`src/rtl/decode_execute_register_if.sv`:
```
// Decode-to-execute boundary: decode-side fields, writeback bypass inputs,
// the registered execute-side fields and the stall/flush event counters.
interface decode_execute_register_if #(
    parameter int N = 32,
    parameter int C = 16
);
    // Pipeline control
    logic         StallE;
    logic         FlushE;

    // Decode-stage inputs
    logic         ValidD;
    logic [N-1:0] RD1D;
    logic [N-1:0] RD2D;
    logic [N-1:0] ExtImmD;
    logic [4:0]   RA1D;
    logic [4:0]   RA2D;
    logic [4:0]   WA3D;
    logic         RegWriteD;
    logic         MemWriteD;
    logic         MemtoRegD;
    logic         BranchD;
    logic         ALUSrcD;
    logic [3:0]   ALUControlD;

    // Writeback port, shared with the register file write side
    logic         RegWriteW;
    logic [4:0]   WA3W;
    logic [N-1:0] ResultW;

    // Execute-stage registered outputs
    logic         ValidE;
    logic [N-1:0] SrcAE;
    logic [N-1:0] SrcBE;
    logic [N-1:0] ExtImmE;
    logic [4:0]   RA1E;
    logic [4:0]   RA2E;
    logic [4:0]   WA3E;
    logic         RegWriteE;
    logic         MemWriteE;
    logic         MemtoRegE;
    logic         BranchE;
    logic         ALUSrcE;
    logic [3:0]   ALUControlE;

    // Performance counters
    logic [C-1:0] stall_count;
    logic [C-1:0] flush_count;

    modport master (
        output StallE, FlushE, ValidD, RD1D, RD2D, ExtImmD, RA1D, RA2D, WA3D,
               RegWriteD, MemWriteD, MemtoRegD, BranchD, ALUSrcD, ALUControlD,
               RegWriteW, WA3W, ResultW,
        input  ValidE, SrcAE, SrcBE, ExtImmE, RA1E, RA2E, WA3E,
               RegWriteE, MemWriteE, MemtoRegE, BranchE, ALUSrcE, ALUControlE,
               stall_count, flush_count
    );

    modport slave (
        input  StallE, FlushE, ValidD, RD1D, RD2D, ExtImmD, RA1D, RA2D, WA3D,
               RegWriteD, MemWriteD, MemtoRegD, BranchD, ALUSrcD, ALUControlD,
               RegWriteW, WA3W, ResultW,
        output ValidE, SrcAE, SrcBE, ExtImmE, RA1E, RA2E, WA3E,
               RegWriteE, MemWriteE, MemtoRegE, BranchE, ALUSrcE, ALUControlE,
               stall_count, flush_count
    );
endinterface

```
`src/rtl/decode_execute_register.sv`:
```
// Decode/execute pipeline register with writeback bypass on load, operand
// refresh while stalled, flush bubbles and saturating stall/flush counters.
module decode_execute_register #(
    parameter int N = 32,
    parameter int C = 16
) (
    input  logic                        clk,
    input  logic                        rst,
    decode_execute_register_if.slave    bus
);

    localparam logic [C-1:0] CNT_MAX = '1;

    logic byp_a_d;
    logic byp_b_d;
    logic refresh_a;
    logic refresh_b;

    // Scalar, non-zero register being written this cycle: the register file
    // has not committed it yet, so the read data is stale.
    assign byp_a_d = bus.RegWriteW && (bus.WA3W == bus.RA1D)
                     && (bus.RA1D != 5'd0) && !bus.RA1D[4];
    assign byp_b_d = bus.RegWriteW && (bus.WA3W == bus.RA2D)
                     && (bus.RA2D != 5'd0) && !bus.RA2D[4];

    assign refresh_a = bus.ValidE && bus.RegWriteW && (bus.WA3W == bus.RA1E)
                       && (bus.RA1E != 5'd0) && !bus.RA1E[4];
    assign refresh_b = bus.ValidE && bus.RegWriteW && (bus.WA3W == bus.RA2E)
                       && (bus.RA2E != 5'd0) && !bus.RA2E[4];

    always_ff @(posedge clk) begin
        if (!rst) begin
            bus.ValidE      <= 1'b0;
            bus.SrcAE       <= '0;
            bus.SrcBE       <= '0;
            bus.ExtImmE     <= '0;
            bus.RA1E        <= '0;
            bus.RA2E        <= '0;
            bus.WA3E        <= '0;
            bus.RegWriteE   <= 1'b0;
            bus.MemWriteE   <= 1'b0;
            bus.MemtoRegE   <= 1'b0;
            bus.BranchE     <= 1'b0;
            bus.ALUSrcE     <= 1'b0;
            bus.ALUControlE <= '0;
            bus.stall_count <= '0;
            bus.flush_count <= '0;
        end else if (bus.FlushE) begin
            bus.ValidE      <= 1'b0;
            bus.SrcAE       <= '0;
            bus.SrcBE       <= '0;
            bus.ExtImmE     <= '0;
            bus.RA1E        <= '0;
            bus.RA2E        <= '0;
            bus.WA3E        <= '0;
            bus.RegWriteE   <= 1'b0;
            bus.MemWriteE   <= 1'b0;
            bus.MemtoRegE   <= 1'b0;
            bus.BranchE     <= 1'b0;
            bus.ALUSrcE     <= 1'b0;
            bus.ALUControlE <= '0;
            if (bus.flush_count != CNT_MAX) bus.flush_count <= bus.flush_count + 1'b1;
        end else if (bus.StallE) begin
            // Held operands track writebacks that retire during the stall.
            if (refresh_a) bus.SrcAE <= bus.ResultW;
            if (refresh_b) bus.SrcBE <= bus.ResultW;
            if (bus.stall_count != CNT_MAX) bus.stall_count <= bus.stall_count + 1'b1;
        end else begin
            bus.ValidE      <= bus.ValidD;
            bus.SrcAE       <= byp_a_d ? bus.ResultW : bus.RD1D;
            bus.SrcBE       <= byp_b_d ? bus.ResultW : bus.RD2D;
            bus.ExtImmE     <= bus.ExtImmD;
            bus.RA1E        <= bus.RA1D;
            bus.RA2E        <= bus.RA2D;
            bus.WA3E        <= bus.WA3D;
            bus.RegWriteE   <= bus.RegWriteD;
            bus.MemWriteE   <= bus.MemWriteD;
            bus.MemtoRegE   <= bus.MemtoRegD;
            bus.BranchE     <= bus.BranchD;
            bus.ALUSrcE     <= bus.ALUSrcD;
            bus.ALUControlE <= bus.ALUControlD;
        end
    end

endmodule

```
`src/flat_wrapper.sv`:
```
// flat-port wrapper written by rule: the top's interface ports become plain ports
module decode_execute_register_flat 
#(
    parameter int N = 32,
    parameter int C = 16
)
  (clk, rst, bus_StallE, bus_FlushE, bus_ValidD, bus_RD1D, bus_RD2D, bus_ExtImmD, bus_RA1D, bus_RA2D, bus_WA3D, bus_RegWriteD, bus_MemWriteD, bus_MemtoRegD, bus_BranchD, bus_ALUSrcD, bus_ALUControlD, bus_RegWriteW, bus_WA3W, bus_ResultW, bus_ValidE, bus_SrcAE, bus_SrcBE, bus_ExtImmE, bus_RA1E, bus_RA2E, bus_WA3E, bus_RegWriteE, bus_MemWriteE, bus_MemtoRegE, bus_BranchE, bus_ALUSrcE, bus_ALUControlE, bus_stall_count, bus_flush_count);
  decode_execute_register_if #(.N(N), .C(C)) bus_i ();
  input  logic clk;
  input  logic rst;
  input wire logic [$bits(bus_i.StallE)-1:0] bus_StallE;
  input wire logic [$bits(bus_i.FlushE)-1:0] bus_FlushE;
  input wire logic [$bits(bus_i.ValidD)-1:0] bus_ValidD;
  input wire logic [$bits(bus_i.RD1D)-1:0] bus_RD1D;
  input wire logic [$bits(bus_i.RD2D)-1:0] bus_RD2D;
  input wire logic [$bits(bus_i.ExtImmD)-1:0] bus_ExtImmD;
  input wire logic [$bits(bus_i.RA1D)-1:0] bus_RA1D;
  input wire logic [$bits(bus_i.RA2D)-1:0] bus_RA2D;
  input wire logic [$bits(bus_i.WA3D)-1:0] bus_WA3D;
  input wire logic [$bits(bus_i.RegWriteD)-1:0] bus_RegWriteD;
  input wire logic [$bits(bus_i.MemWriteD)-1:0] bus_MemWriteD;
  input wire logic [$bits(bus_i.MemtoRegD)-1:0] bus_MemtoRegD;
  input wire logic [$bits(bus_i.BranchD)-1:0] bus_BranchD;
  input wire logic [$bits(bus_i.ALUSrcD)-1:0] bus_ALUSrcD;
  input wire logic [$bits(bus_i.ALUControlD)-1:0] bus_ALUControlD;
  input wire logic [$bits(bus_i.RegWriteW)-1:0] bus_RegWriteW;
  input wire logic [$bits(bus_i.WA3W)-1:0] bus_WA3W;
  input wire logic [$bits(bus_i.ResultW)-1:0] bus_ResultW;
  output wire logic [$bits(bus_i.ValidE)-1:0] bus_ValidE;
  output wire logic [$bits(bus_i.SrcAE)-1:0] bus_SrcAE;
  output wire logic [$bits(bus_i.SrcBE)-1:0] bus_SrcBE;
  output wire logic [$bits(bus_i.ExtImmE)-1:0] bus_ExtImmE;
  output wire logic [$bits(bus_i.RA1E)-1:0] bus_RA1E;
  output wire logic [$bits(bus_i.RA2E)-1:0] bus_RA2E;
  output wire logic [$bits(bus_i.WA3E)-1:0] bus_WA3E;
  output wire logic [$bits(bus_i.RegWriteE)-1:0] bus_RegWriteE;
  output wire logic [$bits(bus_i.MemWriteE)-1:0] bus_MemWriteE;
  output wire logic [$bits(bus_i.MemtoRegE)-1:0] bus_MemtoRegE;
  output wire logic [$bits(bus_i.BranchE)-1:0] bus_BranchE;
  output wire logic [$bits(bus_i.ALUSrcE)-1:0] bus_ALUSrcE;
  output wire logic [$bits(bus_i.ALUControlE)-1:0] bus_ALUControlE;
  output wire logic [$bits(bus_i.stall_count)-1:0] bus_stall_count;
  output wire logic [$bits(bus_i.flush_count)-1:0] bus_flush_count;
  assign bus_i.StallE = bus_StallE;
  assign bus_i.FlushE = bus_FlushE;
  assign bus_i.ValidD = bus_ValidD;
  assign bus_i.RD1D = bus_RD1D;
  assign bus_i.RD2D = bus_RD2D;
  assign bus_i.ExtImmD = bus_ExtImmD;
  assign bus_i.RA1D = bus_RA1D;
  assign bus_i.RA2D = bus_RA2D;
  assign bus_i.WA3D = bus_WA3D;
  assign bus_i.RegWriteD = bus_RegWriteD;
  assign bus_i.MemWriteD = bus_MemWriteD;
  assign bus_i.MemtoRegD = bus_MemtoRegD;
  assign bus_i.BranchD = bus_BranchD;
  assign bus_i.ALUSrcD = bus_ALUSrcD;
  assign bus_i.ALUControlD = bus_ALUControlD;
  assign bus_i.RegWriteW = bus_RegWriteW;
  assign bus_i.WA3W = bus_WA3W;
  assign bus_i.ResultW = bus_ResultW;
  assign bus_ValidE = bus_i.ValidE;
  assign bus_SrcAE = bus_i.SrcAE;
  assign bus_SrcBE = bus_i.SrcBE;
  assign bus_ExtImmE = bus_i.ExtImmE;
  assign bus_RA1E = bus_i.RA1E;
  assign bus_RA2E = bus_i.RA2E;
  assign bus_WA3E = bus_i.WA3E;
  assign bus_RegWriteE = bus_i.RegWriteE;
  assign bus_MemWriteE = bus_i.MemWriteE;
  assign bus_MemtoRegE = bus_i.MemtoRegE;
  assign bus_BranchE = bus_i.BranchE;
  assign bus_ALUSrcE = bus_i.ALUSrcE;
  assign bus_ALUControlE = bus_i.ALUControlE;
  assign bus_stall_count = bus_i.stall_count;
  assign bus_flush_count = bus_i.flush_count;
  decode_execute_register #(.N(N), .C(C)) u_core (.clk(clk), .rst(rst), .bus(bus_i));
endmodule
```
`config.mk`:
```
export PLATFORM = asap7
export DESIGN_NAME = decode_execute_register_flat
export DESIGN_NICKNAME = d
export VERILOG_FILES = /design/src/rtl/decode_execute_register_if.sv /design/src/rtl/decode_execute_register.sv /design/src/flat_wrapper.sv
export SDC_FILE = /design/constraint.sdc
export NUM_CORES = 1
export LEC_CHECK = 0
export BUFFER_PORTS_ARGS = -buffer_cell BUFx2_ASAP7_75t_R
export CORE_AREA = 1 1 16.8 17
export CORNER = TC
export CTS_CLUSTER_DIAMETER = 25
export DETAILED_ROUTE_END_ITERATION = 7
export DIE_AREA = 0 0 17.8 18
export PLACE_DENSITY = 0.78
export SLEW_MARGIN = 20
export SYNTH_ARGS = -nofsm -noshare
export SYNTH_HDL_FRONTEND = slang
export SYNTH_SLANG_ARGS = --single-unit
```
`constraint.sdc`:
```
# times in ps, capacitances in fF
create_clock -name clk -period 290 [get_ports clk]
set_input_delay 87 -clock clk [delete_from_list [all_inputs] [get_ports clk]]
set_output_delay 87 -clock clk [all_outputs]
set_load 5 [all_outputs]
```
==> results of run 1 <==
layout make-up:
| type | instances | area, µm² |
|---|---|---|
| clock buffers | 18 | 3.81 |
| clock inverters | 14 | 3.13 |
| fillers | 1257 | 91.5 |
| inverters | 209 | 9.40 |
| multi-input cells | 498 | 57.9 |
| flip-flops and latches | 153 | 44.6 |
| well taps | 116 | 3.38 |
| repair buffers | 411 | 33.1 |
sequential cells by signal (all words and copies together) (netlist names):
signal                  count
u_core.bus.RegWriteE        1
u_core.bus.ValidE           1
u_core.bus.ALUSrcE          1
u_core.bus.stall_count     16
u_core.bus.MemtoRegE        1
u_core.bus.BranchE          1
u_core.bus.ExtImmE         32
u_core.bus.MemWriteE        1
u_core.bus.SrcAE           32
u_core.bus.ALUControlE      4
u_core.bus.SrcBE           32
u_core.bus.RA1E             5
u_core.bus.RA2E             5
u_core.bus.flush_count     16
u_core.bus.WA3E             5
cells by family after synthesis:
family | after synthesis
compound gates | 231
xor+xnor | 25
buf+inv | 269
flops | 153
simple gates | 242
worst max-delay path by stage:
stage	start	end	depth (start not counted)
final	u_core.bus.stall_count[8]	bus_stall_count[8]	3
after detailed placement	bus_WA3W[1]	u_core.bus.SrcBE[16]	7
after floorplan	bus_WA3W[0]	u_core.bus.SrcBE[3]	8
after global placement	bus_WA3W[1]	u_core.bus.SrcBE[9]	7
after global routing	u_core.bus.stall_count[10]	bus_stall_count[10]	3
after CTS	u_core.bus.stall_count[1]	bus_stall_count[1]	3
metrics by stage:
step | total power, mW | hold WS [ps] | cell area [µm²] | instances | utilization [%]
global placement | 0.954 | 61.1 | 145 | 1359 | 58.7
global route | 1.60 | 25.8 | 155 | 1419 | 62.9
detailed placement | 0.956 | 60.3 | 145 | 1359 | 58.7
CTS | 1.56 | 28.0 | 153 | 1397 | 61.9
floorplan | 0.869 | 58.7 | 118 | 920 | -
finish | 1.56 | 29.7 | 155 | 1419 | 62.9
cells in the final DEF (no fill, tap or decap), types with 4 or more instances in the layout:
cell / count
OAI21x1: 12
OR3x1: 9
OR4x1: 10
AO32x1: 16
AO21x1: 15
NOR2x1: 9
BUFx6f: 22
OA211x2: 66
INVx1: 193
BUFx3: 95
AOI221x1: 49
AND4x1: 10
INVx3: 4
NAND3x1: 4
AND2x2: 41
OA21x2: 61
OA31x2: 5
INVx2: 14
BUFx10: 17
DFFHQNx1: 153
AND3x1: 19
XNOR2x2: 15
OR5x1: 6
BUFx2: 292
OR2x2: 65
NAND2x1: 55
XOR2x2: 8
what timing repair did:
| item | 4_1_cts | 5_1_grt |
|---|---|---|
| setup endpoints to repair | 20 | 27 |
| cloned | 0 | 0 |
| pin swaps | 0 | 0 |
| setup buffers | 11 | 22 |
| gates resized for setup | 23 | 34 |
power by group:
group	switching [mW]	total [mW]	internal [mW]
Combinational	0.148	0.279	0.130
Clock	0.310	0.624	0.313
Sequential	0.0108	0.660	0.649
layer usage:
metal  wire, µm  part of all wire (%)  vias to the layer above  GRT usage [%]
M6            0                     0                        0              0
M7            0                     0                        -              0
M1            -                     -                     3787              -
M3         1340                    45                      669           20.3
M2         1070                    36                     4898           24.1
M5          232                   7.8                        2           5.52
M4          344                    12                      213           4.18
worst max-delay path: stages, from the launching register on:
cell	delay [ps]
DFFHQNx1	56
BUFx3	25
INVx2	10
BUFx6f	19
==> metrics.csv, run 1 <==
metric;value;unit
status;completed;
relSlewSlack;64.5;%
die_h;18;µm
htree_levels;4;
r2r_cells;6;
hp-class;input pin to flop;
start_util;46.9;%
synthTopCellsByCount;INVx1, DFFHQNx1, OA211x2;
gp_congestion;0.553;
synth_simple_gate_area_share;19.3;%
grt_pass1_vias;9020;
synth_nets;1083;
antenna_cells;0;
worstSetupPathType;flop to primary output;
grt_usage;10.9;%
ys_warn_count;1;
seq_area_frac_synth;38.6;%
drv_slew;0;
clockRootBuffer;BUFx4;
synth_compound_area_share;26.5;%
finish.net_count;1453;
via_count;9569;
min_from;rst;
synthAdderAreaFrac;0;%
rr_endpoint;u_core.bus.stall_count[2];
fmax;3520;MHz
grt_max_degree;73;
netlist_instances;920;
synthXorXnorAreaFrac;3.49;%
netlist_area;116;µm²
hold_violations;0;
die_area;320;µm²
wire_per_inst;2.10;µm
whs_path_depth;2;
clk-insertion-delay-late;85;ps
postLayoutSetupSlackWorst;6.20;ps
required;203;ps
path_clk_slew;19;ps
power_density;10100;nW/µm²
path_max_fanout;2;
syn_area_per_cell;0.126;µm²
fp-row-count;58;
yosysTopAreaCellShare;38.6;%
async_reset_ff_share;0;%
pre_cts_slack;-42.7;ps
drv_cap;0;
yosysTopAreaCell;DFFHQNx1;
rrSetupSlack;7;ps
syn_to_final_growth;34.3;%
fin_setup_tns;0;ps
worst_pin_slew;114;ps
vdd_drop_max;4.21;mV
worstReg2RegStart;u_core.bus.stall_count[9];
clockBufferDepth;2;
port_buffers;315;
crit_arrival;197;ps
drive_gt1_share;56.3;%
grt_pass1_wl;4540;µm
yosys-top-cells-area;DFFHQNx1, AOI221x1, INVx1, OA211x2, OA21x2;
synth_cell_types;35;
ys.flop_type;DFFHQNx1;
cp-start-kind;flop;
synth_comb_area_leader;compound AO/OA/AOI/OAI gates;
cts_tree;built;
first_pass_iters;4;
routed_wl;2980;µm
drt_iter0_drc;148;
cts_sinks;153;
rsz0062_at_grt;true;
vias_per_cell;6.74;
finalCritPeriodShare;97.9;%
whs_endpoint;u_core.bus.stall_count[3];
core;247;µm²
yosysMostFrequentCell;INVx1;
skew;6.15;ps
overflow;0;
leakagePower;149;nW
die_x;17.8;µm
ant_nets;0;
ys_seq_elements;153;
dp_hpwl;2270;µm
cp-end-kind;primary output;
hold_buffers;0;
drc;0;
ios;316;
finalSetupViolations;0;
cts_buffers;17;
period_needed;284;ps
(Power assumes the default switching activity.)
==> inputs of run 2 (changes only) <==
--- a/config.mk
+++ b/config.mk
@@ -6,12 +6,15 @@
 export NUM_CORES = 1
 export LEC_CHECK = 0
 export BUFFER_PORTS_ARGS = -buffer_cell BUFx2_ASAP7_75t_R
-export CORE_AREA = 1 1 16.8 17
+export CELL_PAD_IN_SITES_DETAIL_PLACEMENT = 1
+export CELL_PAD_IN_SITES_GLOBAL_PLACEMENT = 1
+export CORE_AREA = 1 1 19.3 19.5
 export CORNER = TC
 export CTS_CLUSTER_DIAMETER = 25
 export DETAILED_ROUTE_END_ITERATION = 7
-export DIE_AREA = 0 0 17.8 18
-export PLACE_DENSITY = 0.78
+export DIE_AREA = 0 0 20.3 20.5
+export PLACE_DENSITY_LB_ADDON = 0.1
+export RECOVER_POWER = 25
 export SLEW_MARGIN = 20
 export SYNTH_ARGS = -nofsm -noshare
 export SYNTH_HDL_FRONTEND = slang
==> metrics.csv, run 2 (synthesized netlist as in run 1, its figures left out) <==
metric;value;unit;change
gp_congestion;0.572;;was 0.553
fmax;3520;MHz;about the same
whs;30.9;ps;was 29.7 ps
relSlewSlack;68.3;%;was 64.5%
final_cell_mix;BUFx2, INVx1, DFFHQNx1;;unchanged
die_x;20.3;µm;was 17.8 µm
htree_levels;4;;unchanged
cts_buffers;17;;unchanged
clockRootBuffer;BUFx4;;unchanged
die_area;416;µm²;was 320 µm²
vias_per_cell;6.59;;was 6.74
fin_util;46.5;%;was 62.9%
period_needed;284;ps;about the same
routed_wl;3300;µm;was 2980 µm
rr_endpoint;u_core.bus.flush_count[14];;was u_core.bus.stall_count[2]
dr_wl_m3;1420;µm;was 1340 µm
syn_to_final_growth;34.6;%;was 34.3%
hold_violations;0;;unchanged
rrSetupSlack;6;ps;was 7 ps
cp-start-kind;flop;;unchanged
drt_iter0_drc;127;;was 148
leakagePower;152;nW;was 149 nW
worstReg2RegStart;u_core.bus.flush_count[0];;was u_core.bus.stall_count[9]
first_pass_iters;4;;unchanged
start_util;34.5;%;was 46.9%
hp-class;input pin to flop;;unchanged
status;completed;;unchanged
drive_gt1_share;56.7;%;was 56.3%
rsz0062_at_grt;true;;unchanged
grt_usage;9.50;%;was 10.9%
clk-insertion-delay-late;86;ps;was 85 ps
via_count;9496;;was 9569
finalCritPeriodShare;98.0;%;was 97.9%
worst_pin_slew;102;ps;was 114 ps
ios;316;;unchanged
grt_pass1_wl;4930;µm;was 4540 µm
die_h;20.5;µm;was 18 µm
grt_pass1_vias;9490;;was 9020
highest_layer;M5;;
fillCellCount;2299;;was 1257
cts_sinks;153;;unchanged
dr_wl_m4;308;µm;was 344 µm
fp-row-count;68;;was 58
grt_max_degree;53;;was 73
r2r_cells;5;;was 6
power_density;10400;nW/µm²;was 10100 nW/µm²
overflow;0;;unchanged
path_max_fanout;7;;was 2
finalSetupViolations;0;;unchanged
top_regs;u_core.bus.ExtImmE (32), u_core.bus.SrcAE (32), u_core.bus.SrcBE (32);;unchanged
path_clk_slew;16;ps;was 19 ps
skew;5.57;ps;was 6.15 ps
required;362;ps;was 203 ps
antenna_cells;0;;unchanged
port_buffers;315;;unchanged
finish.net_count;1455;;was 1453
wire_per_inst;2.29;µm;was 2.10 µm
cts_tree;built;;unchanged
worstSetupPathType;flop to flop;;was flop to primary output
vdd_drop_max;3.41;mV;was 4.21 mV
startpoint;u_core.bus.flush_count[0];;was u_core.bus.stall_count[8]
endpoint;u_core.bus.flush_count[14];;was bus_stall_count[8]
clockBufferDepth;2;;unchanged
power;1.62;mW;was 1.56 mW
drv_slew;0;;unchanged
core;335;µm²;was 247 µm²
drc;0;;unchanged
ant_nets;0;;unchanged
drv_cap;0;;unchanged
cp-end-kind;flop;;was primary output
wl_m2;1320;µm;was 1070 µm
dp_hpwl;2510;µm;was 2270 µm
crit_arrival;356;ps;was 197 ps
layout_commonest_cell;BUFx2;;unchanged
==> run 2: cell count changes in the layout (fill, tap and decap cells not counted), moves of 4 or more <==
cell    change
BUFx2       +4
BUFx6f      +4
BUFx3       -7
BUFx4f      +5
==> run 2: how the worst min path moves through the flow <==
stage,start,endpoint,depth (start not counted)
floorplan,u_core.bus.SrcAE[1],u_core.bus.SrcAE[1],1
global placement,u_core.bus.SrcBE[27],u_core.bus.SrcBE[27],1
detailed placement,u_core.bus.SrcBE[12],u_core.bus.SrcBE[12],1
CTS,rst,u_core.bus.stall_count[0],3
global route,rst,u_core.bus.stall_count[0],3
finish,rst,u_core.bus.stall_count[0],3
==> run 2: what timing repair did <==
item	4_1_cts	5_1_grt
hold buffers	0	0
resized for setup	35	39
endpoints found under the setup margin	27	29
setup buffers	20	20
pin swaps	0	1
==> run 2: worst max-delay path, cell delays in order (launching register included) <==
cell and delay [ps]:
DFFHQNx1 54, OR5x2 70, OR4x1 53, OR5x1 55, XNOR2x1 16, AND2x4 20
==> run 2: final cells by class <==
type / instances / area (µm²) / share of cell area [%]
clock inverters: 5 / 0.423 / 0.271
inverters: 209 / 9.48 / 6.08
clock buffers: 27 / 5.76 / 3.70
repair buffers: 413 / 33.5 / 21.5
multi-input cells: 498 / 58.0 / 37.2
well taps: 136 / 3.97 / 2.55
flip-flops and latches: 153 / 44.6 / 28.6
==> run 2: routing by layer <==
metal / global-route usage (%) / vias up
M3: 17.2 / 512
M2: 20.6 / 4991
M1: - / 3790
M5: 4.81 / 0
M4: 4.35 / 203
M7: 0 / -
M6: 0 / 0
==> run 2: stage by stage <==
| step | setup slack (ps) | instance area (µm²) | instances | setup TNS (ps) |
|---|---|---|---|---|
| finish | 5.66 | 156 | 1441 | 0 |
| global route | -4.32 | 156 | 1441 | -12.9 |
| CTS | -0.292 | 153 | 1422 | -0.292 |
| detailed placement | -28.1 | 145 | 1373 | -1447 |
| global placement | -25.9 | 145 | 1373 | -1349 |
| floorplan | -7.54 | 118 | 920 | -152 |
==> run 2: where the power goes <==
group | switching [mW] | total (mW) | internal (mW)
Sequential | 0.0107 | 0.662 | 0.651
Clock | 0.260 | 0.682 | 0.422
Combinational | 0.149 | 0.278 | 0.128
Total | 0.420 | 1.62 | 1.20
==> inputs of run 3 (changes only) <==
==> constraint.sdc (replaced) <==
# times in ps, capacitances in fF
create_clock -name clk -period 290 [get_ports clk]
set_input_delay 87 -clock clk [delete_from_list [all_inputs] [get_ports clk]]
set_output_delay 87 -clock clk [all_outputs]
set_load 2 [all_outputs]
==> metrics.csv, run 3 (synthesized netlist as in run 1, its figures left out) <==
metric;value;unit;change
drv_cap;0;;unchanged
vdd_drop_max;3.39;mV;was 3.41 mV
period_needed;284;ps;about the same
critPathBufInv;0;;unchanged
final_cell_mix;BUFx2, INVx1, DFFHQNx1;;unchanged
finalSetupViolations;0;;unchanged
gp_congestion;0.572;;unchanged
required;362;ps;about the same
overflow;0;;unchanged
layout_commonest_cell;BUFx2;;unchanged
grt_usage;9.42;%;was 9.50%
first_pass_iters;4;;unchanged
cts_buffers;17;;unchanged
cp-start-kind;flop;;unchanged
worst_pin_slew;107;ps;was 102 ps
start_util;34.5;%;unchanged
drc;0;;unchanged
grt_max_degree;53;;unchanged
die_area;416;µm²;unchanged
hold_violations;0;;unchanged
hp-class;input pin to flop;;unchanged
placed_area;145;µm²;unchanged
path_max_fanout;7;;unchanged
routed_wl;3310;µm;was 3300 µm
syn_to_final_growth;33.5;%;was 34.6%
port_buffers;315;;unchanged
fillCellCount;2307;;was 2299
design_area;154;µm²;was 156 µm²
cp_cell_sequence;OR5x2 > OR4x1 > OR5x1 > XNOR2x1 > AND2x4;;unchanged
slowest_delay;71;ps;was 70 ps
clk-insertion-delay-late;86;ps;about the same
cp_slowest_cell;OR5x2;;unchanged
leakagePower;148;nW;was 152 nW
drive_gt1_share;56.1;%;was 56.7%
relSlewSlack;66.4;%;was 68.3%
clockBufferDepth;2;;unchanged
power_density;10300;nW/µm²;was 10400 nW/µm²
fp-row-count;68;;unchanged
grt_pass1_wl;4890;µm;was 4930 µm
fin_util;46.1;%;was 46.5%
worstSetupPathType;flop to flop;;unchanged
drt_iter0_drc;132;;was 127
via_count;9538;;was 9496
status;completed;;unchanged
die_x;20.3;µm;unchanged
crit_arrival;357;ps;was 356 ps
cts_sinks;153;;unchanged
hold_buffers;0;;unchanged
top_regs;u_core.bus.ExtImmE (32), u_core.bus.SrcAE (32), u_core.bus.SrcBE (32);;unchanged
skew;5.48;ps;was 5.57 ps
fmax;3520;MHz;about the same
finish.net_count;1451;;was 1455
htree_levels;4;;unchanged
drv_slew;0;;unchanged
dp_hpwl;2510;µm;unchanged
finalCritPeriodShare;98.1;%;was 98.0%
grt_pass1_vias;9402;;was 9490
antenna_cells;0;;unchanged
cts_tree;built;;unchanged
rsz0062_at_grt;true;;unchanged
path_clk_slew;16;ps;about the same
ios;316;;unchanged
crit_family;simple AND/OR/NAND/NOR gates;;unchanged
ant_nets;0;;unchanged
die_h;20.5;µm;unchanged
wire_per_inst;2.30;µm;was 2.29 µm
vias_per_cell;6.64;;was 6.59
cp-end-kind;flop;;unchanged
core;335;µm²;unchanged
clockRootBuffer;BUFx4;;unchanged
## run 3: changes by cell type in the layout (fill, tap and decap cells not counted), sizes merged
cell  delta
BUF      -4
## run 3: layer usage
metal | track usage (%) | part of all wire, % | routed length, µm | up-vias
M7 | 0 | 0 | 0 | -
M6 | 0 | 0 | 0 | 0
M5 | 4.82 | 7.8 | 257 | 0
M4 | 4.26 | 8.8 | 291 | 203
M3 | 17.0 | 43 | 1430 | 501
M2 | 20.5 | 40 | 1330 | 5052
M1 | - | - | - | 3782
## run 3: report_power, final
| group | switching, mW | internal, mW |
|---|---|---|
| sequential | 0.0108 | 0.651 |
| clock | 0.259 | 0.422 |
| combinational | 0.124 | 0.127 |
## run 3: worst register-to-register path, stage delays in order, from the launching register on
cell and delay (ps):
DFFHQNx1 54, OR5x2 71, OR4x1 54, OR5x1 56, XNOR2x1 16, AND2x4 20
## run 3: layout make-up
cell class,instances,area (µm²),share of cell area [%]
multi-input combinational,498,57.9,37.5
sequential,153,44.6,28.9
timing repair buffer,409,32.5,21.0
inverter,209,9.37,6.07
clock buffer,27,5.76,3.73
tap,136,3.97,2.57
clock inverter,5,0.423,0.274
## run 3: per-stage QoR
stage          setup TNS [ps]  hold slack, ps  std cells  worst slack (ps)  total power [mW]
4_1_cts                     0            26.2       1409             0.160              1.61
5_1_grt                 -6.61            27.5       1437             -1.97              1.64
3_5_place_dp            -1447            60.6       1373             -28.1             0.932
3_3_place_gp            -1349            60.8       1373             -25.9             0.932
2_1_floorplan            -152            58.7        920             -7.54             0.844
6_report                    0            30.7       1437              5.54              1.59
## run 3: worst paths after layout
| kind | start | endpoint | slack [ps] | cells after the start |
|---|---|---|---|---|
| worst max register to register | u_core.bus.flush_count[0] | u_core.bus.flush_count[14] | 6 | 5 |
| worst min register to register | u_core.bus.SrcBE[27] | u_core.bus.SrcBE[27] | 61 | 1 |
| worst min-delay path | rst | u_core.bus.stall_count[0] | 31 | 3 |
| worst max-delay path | u_core.bus.flush_count[0] | u_core.bus.flush_count[14] | 6 | 5 |
## run 3: timing repair
action,CTS,global route
gates resized for setup,10,23
endpoints found under the setup margin,13,25
pin swaps,0,1
setup buffers,7,29
hold endpoints to repair,0,0
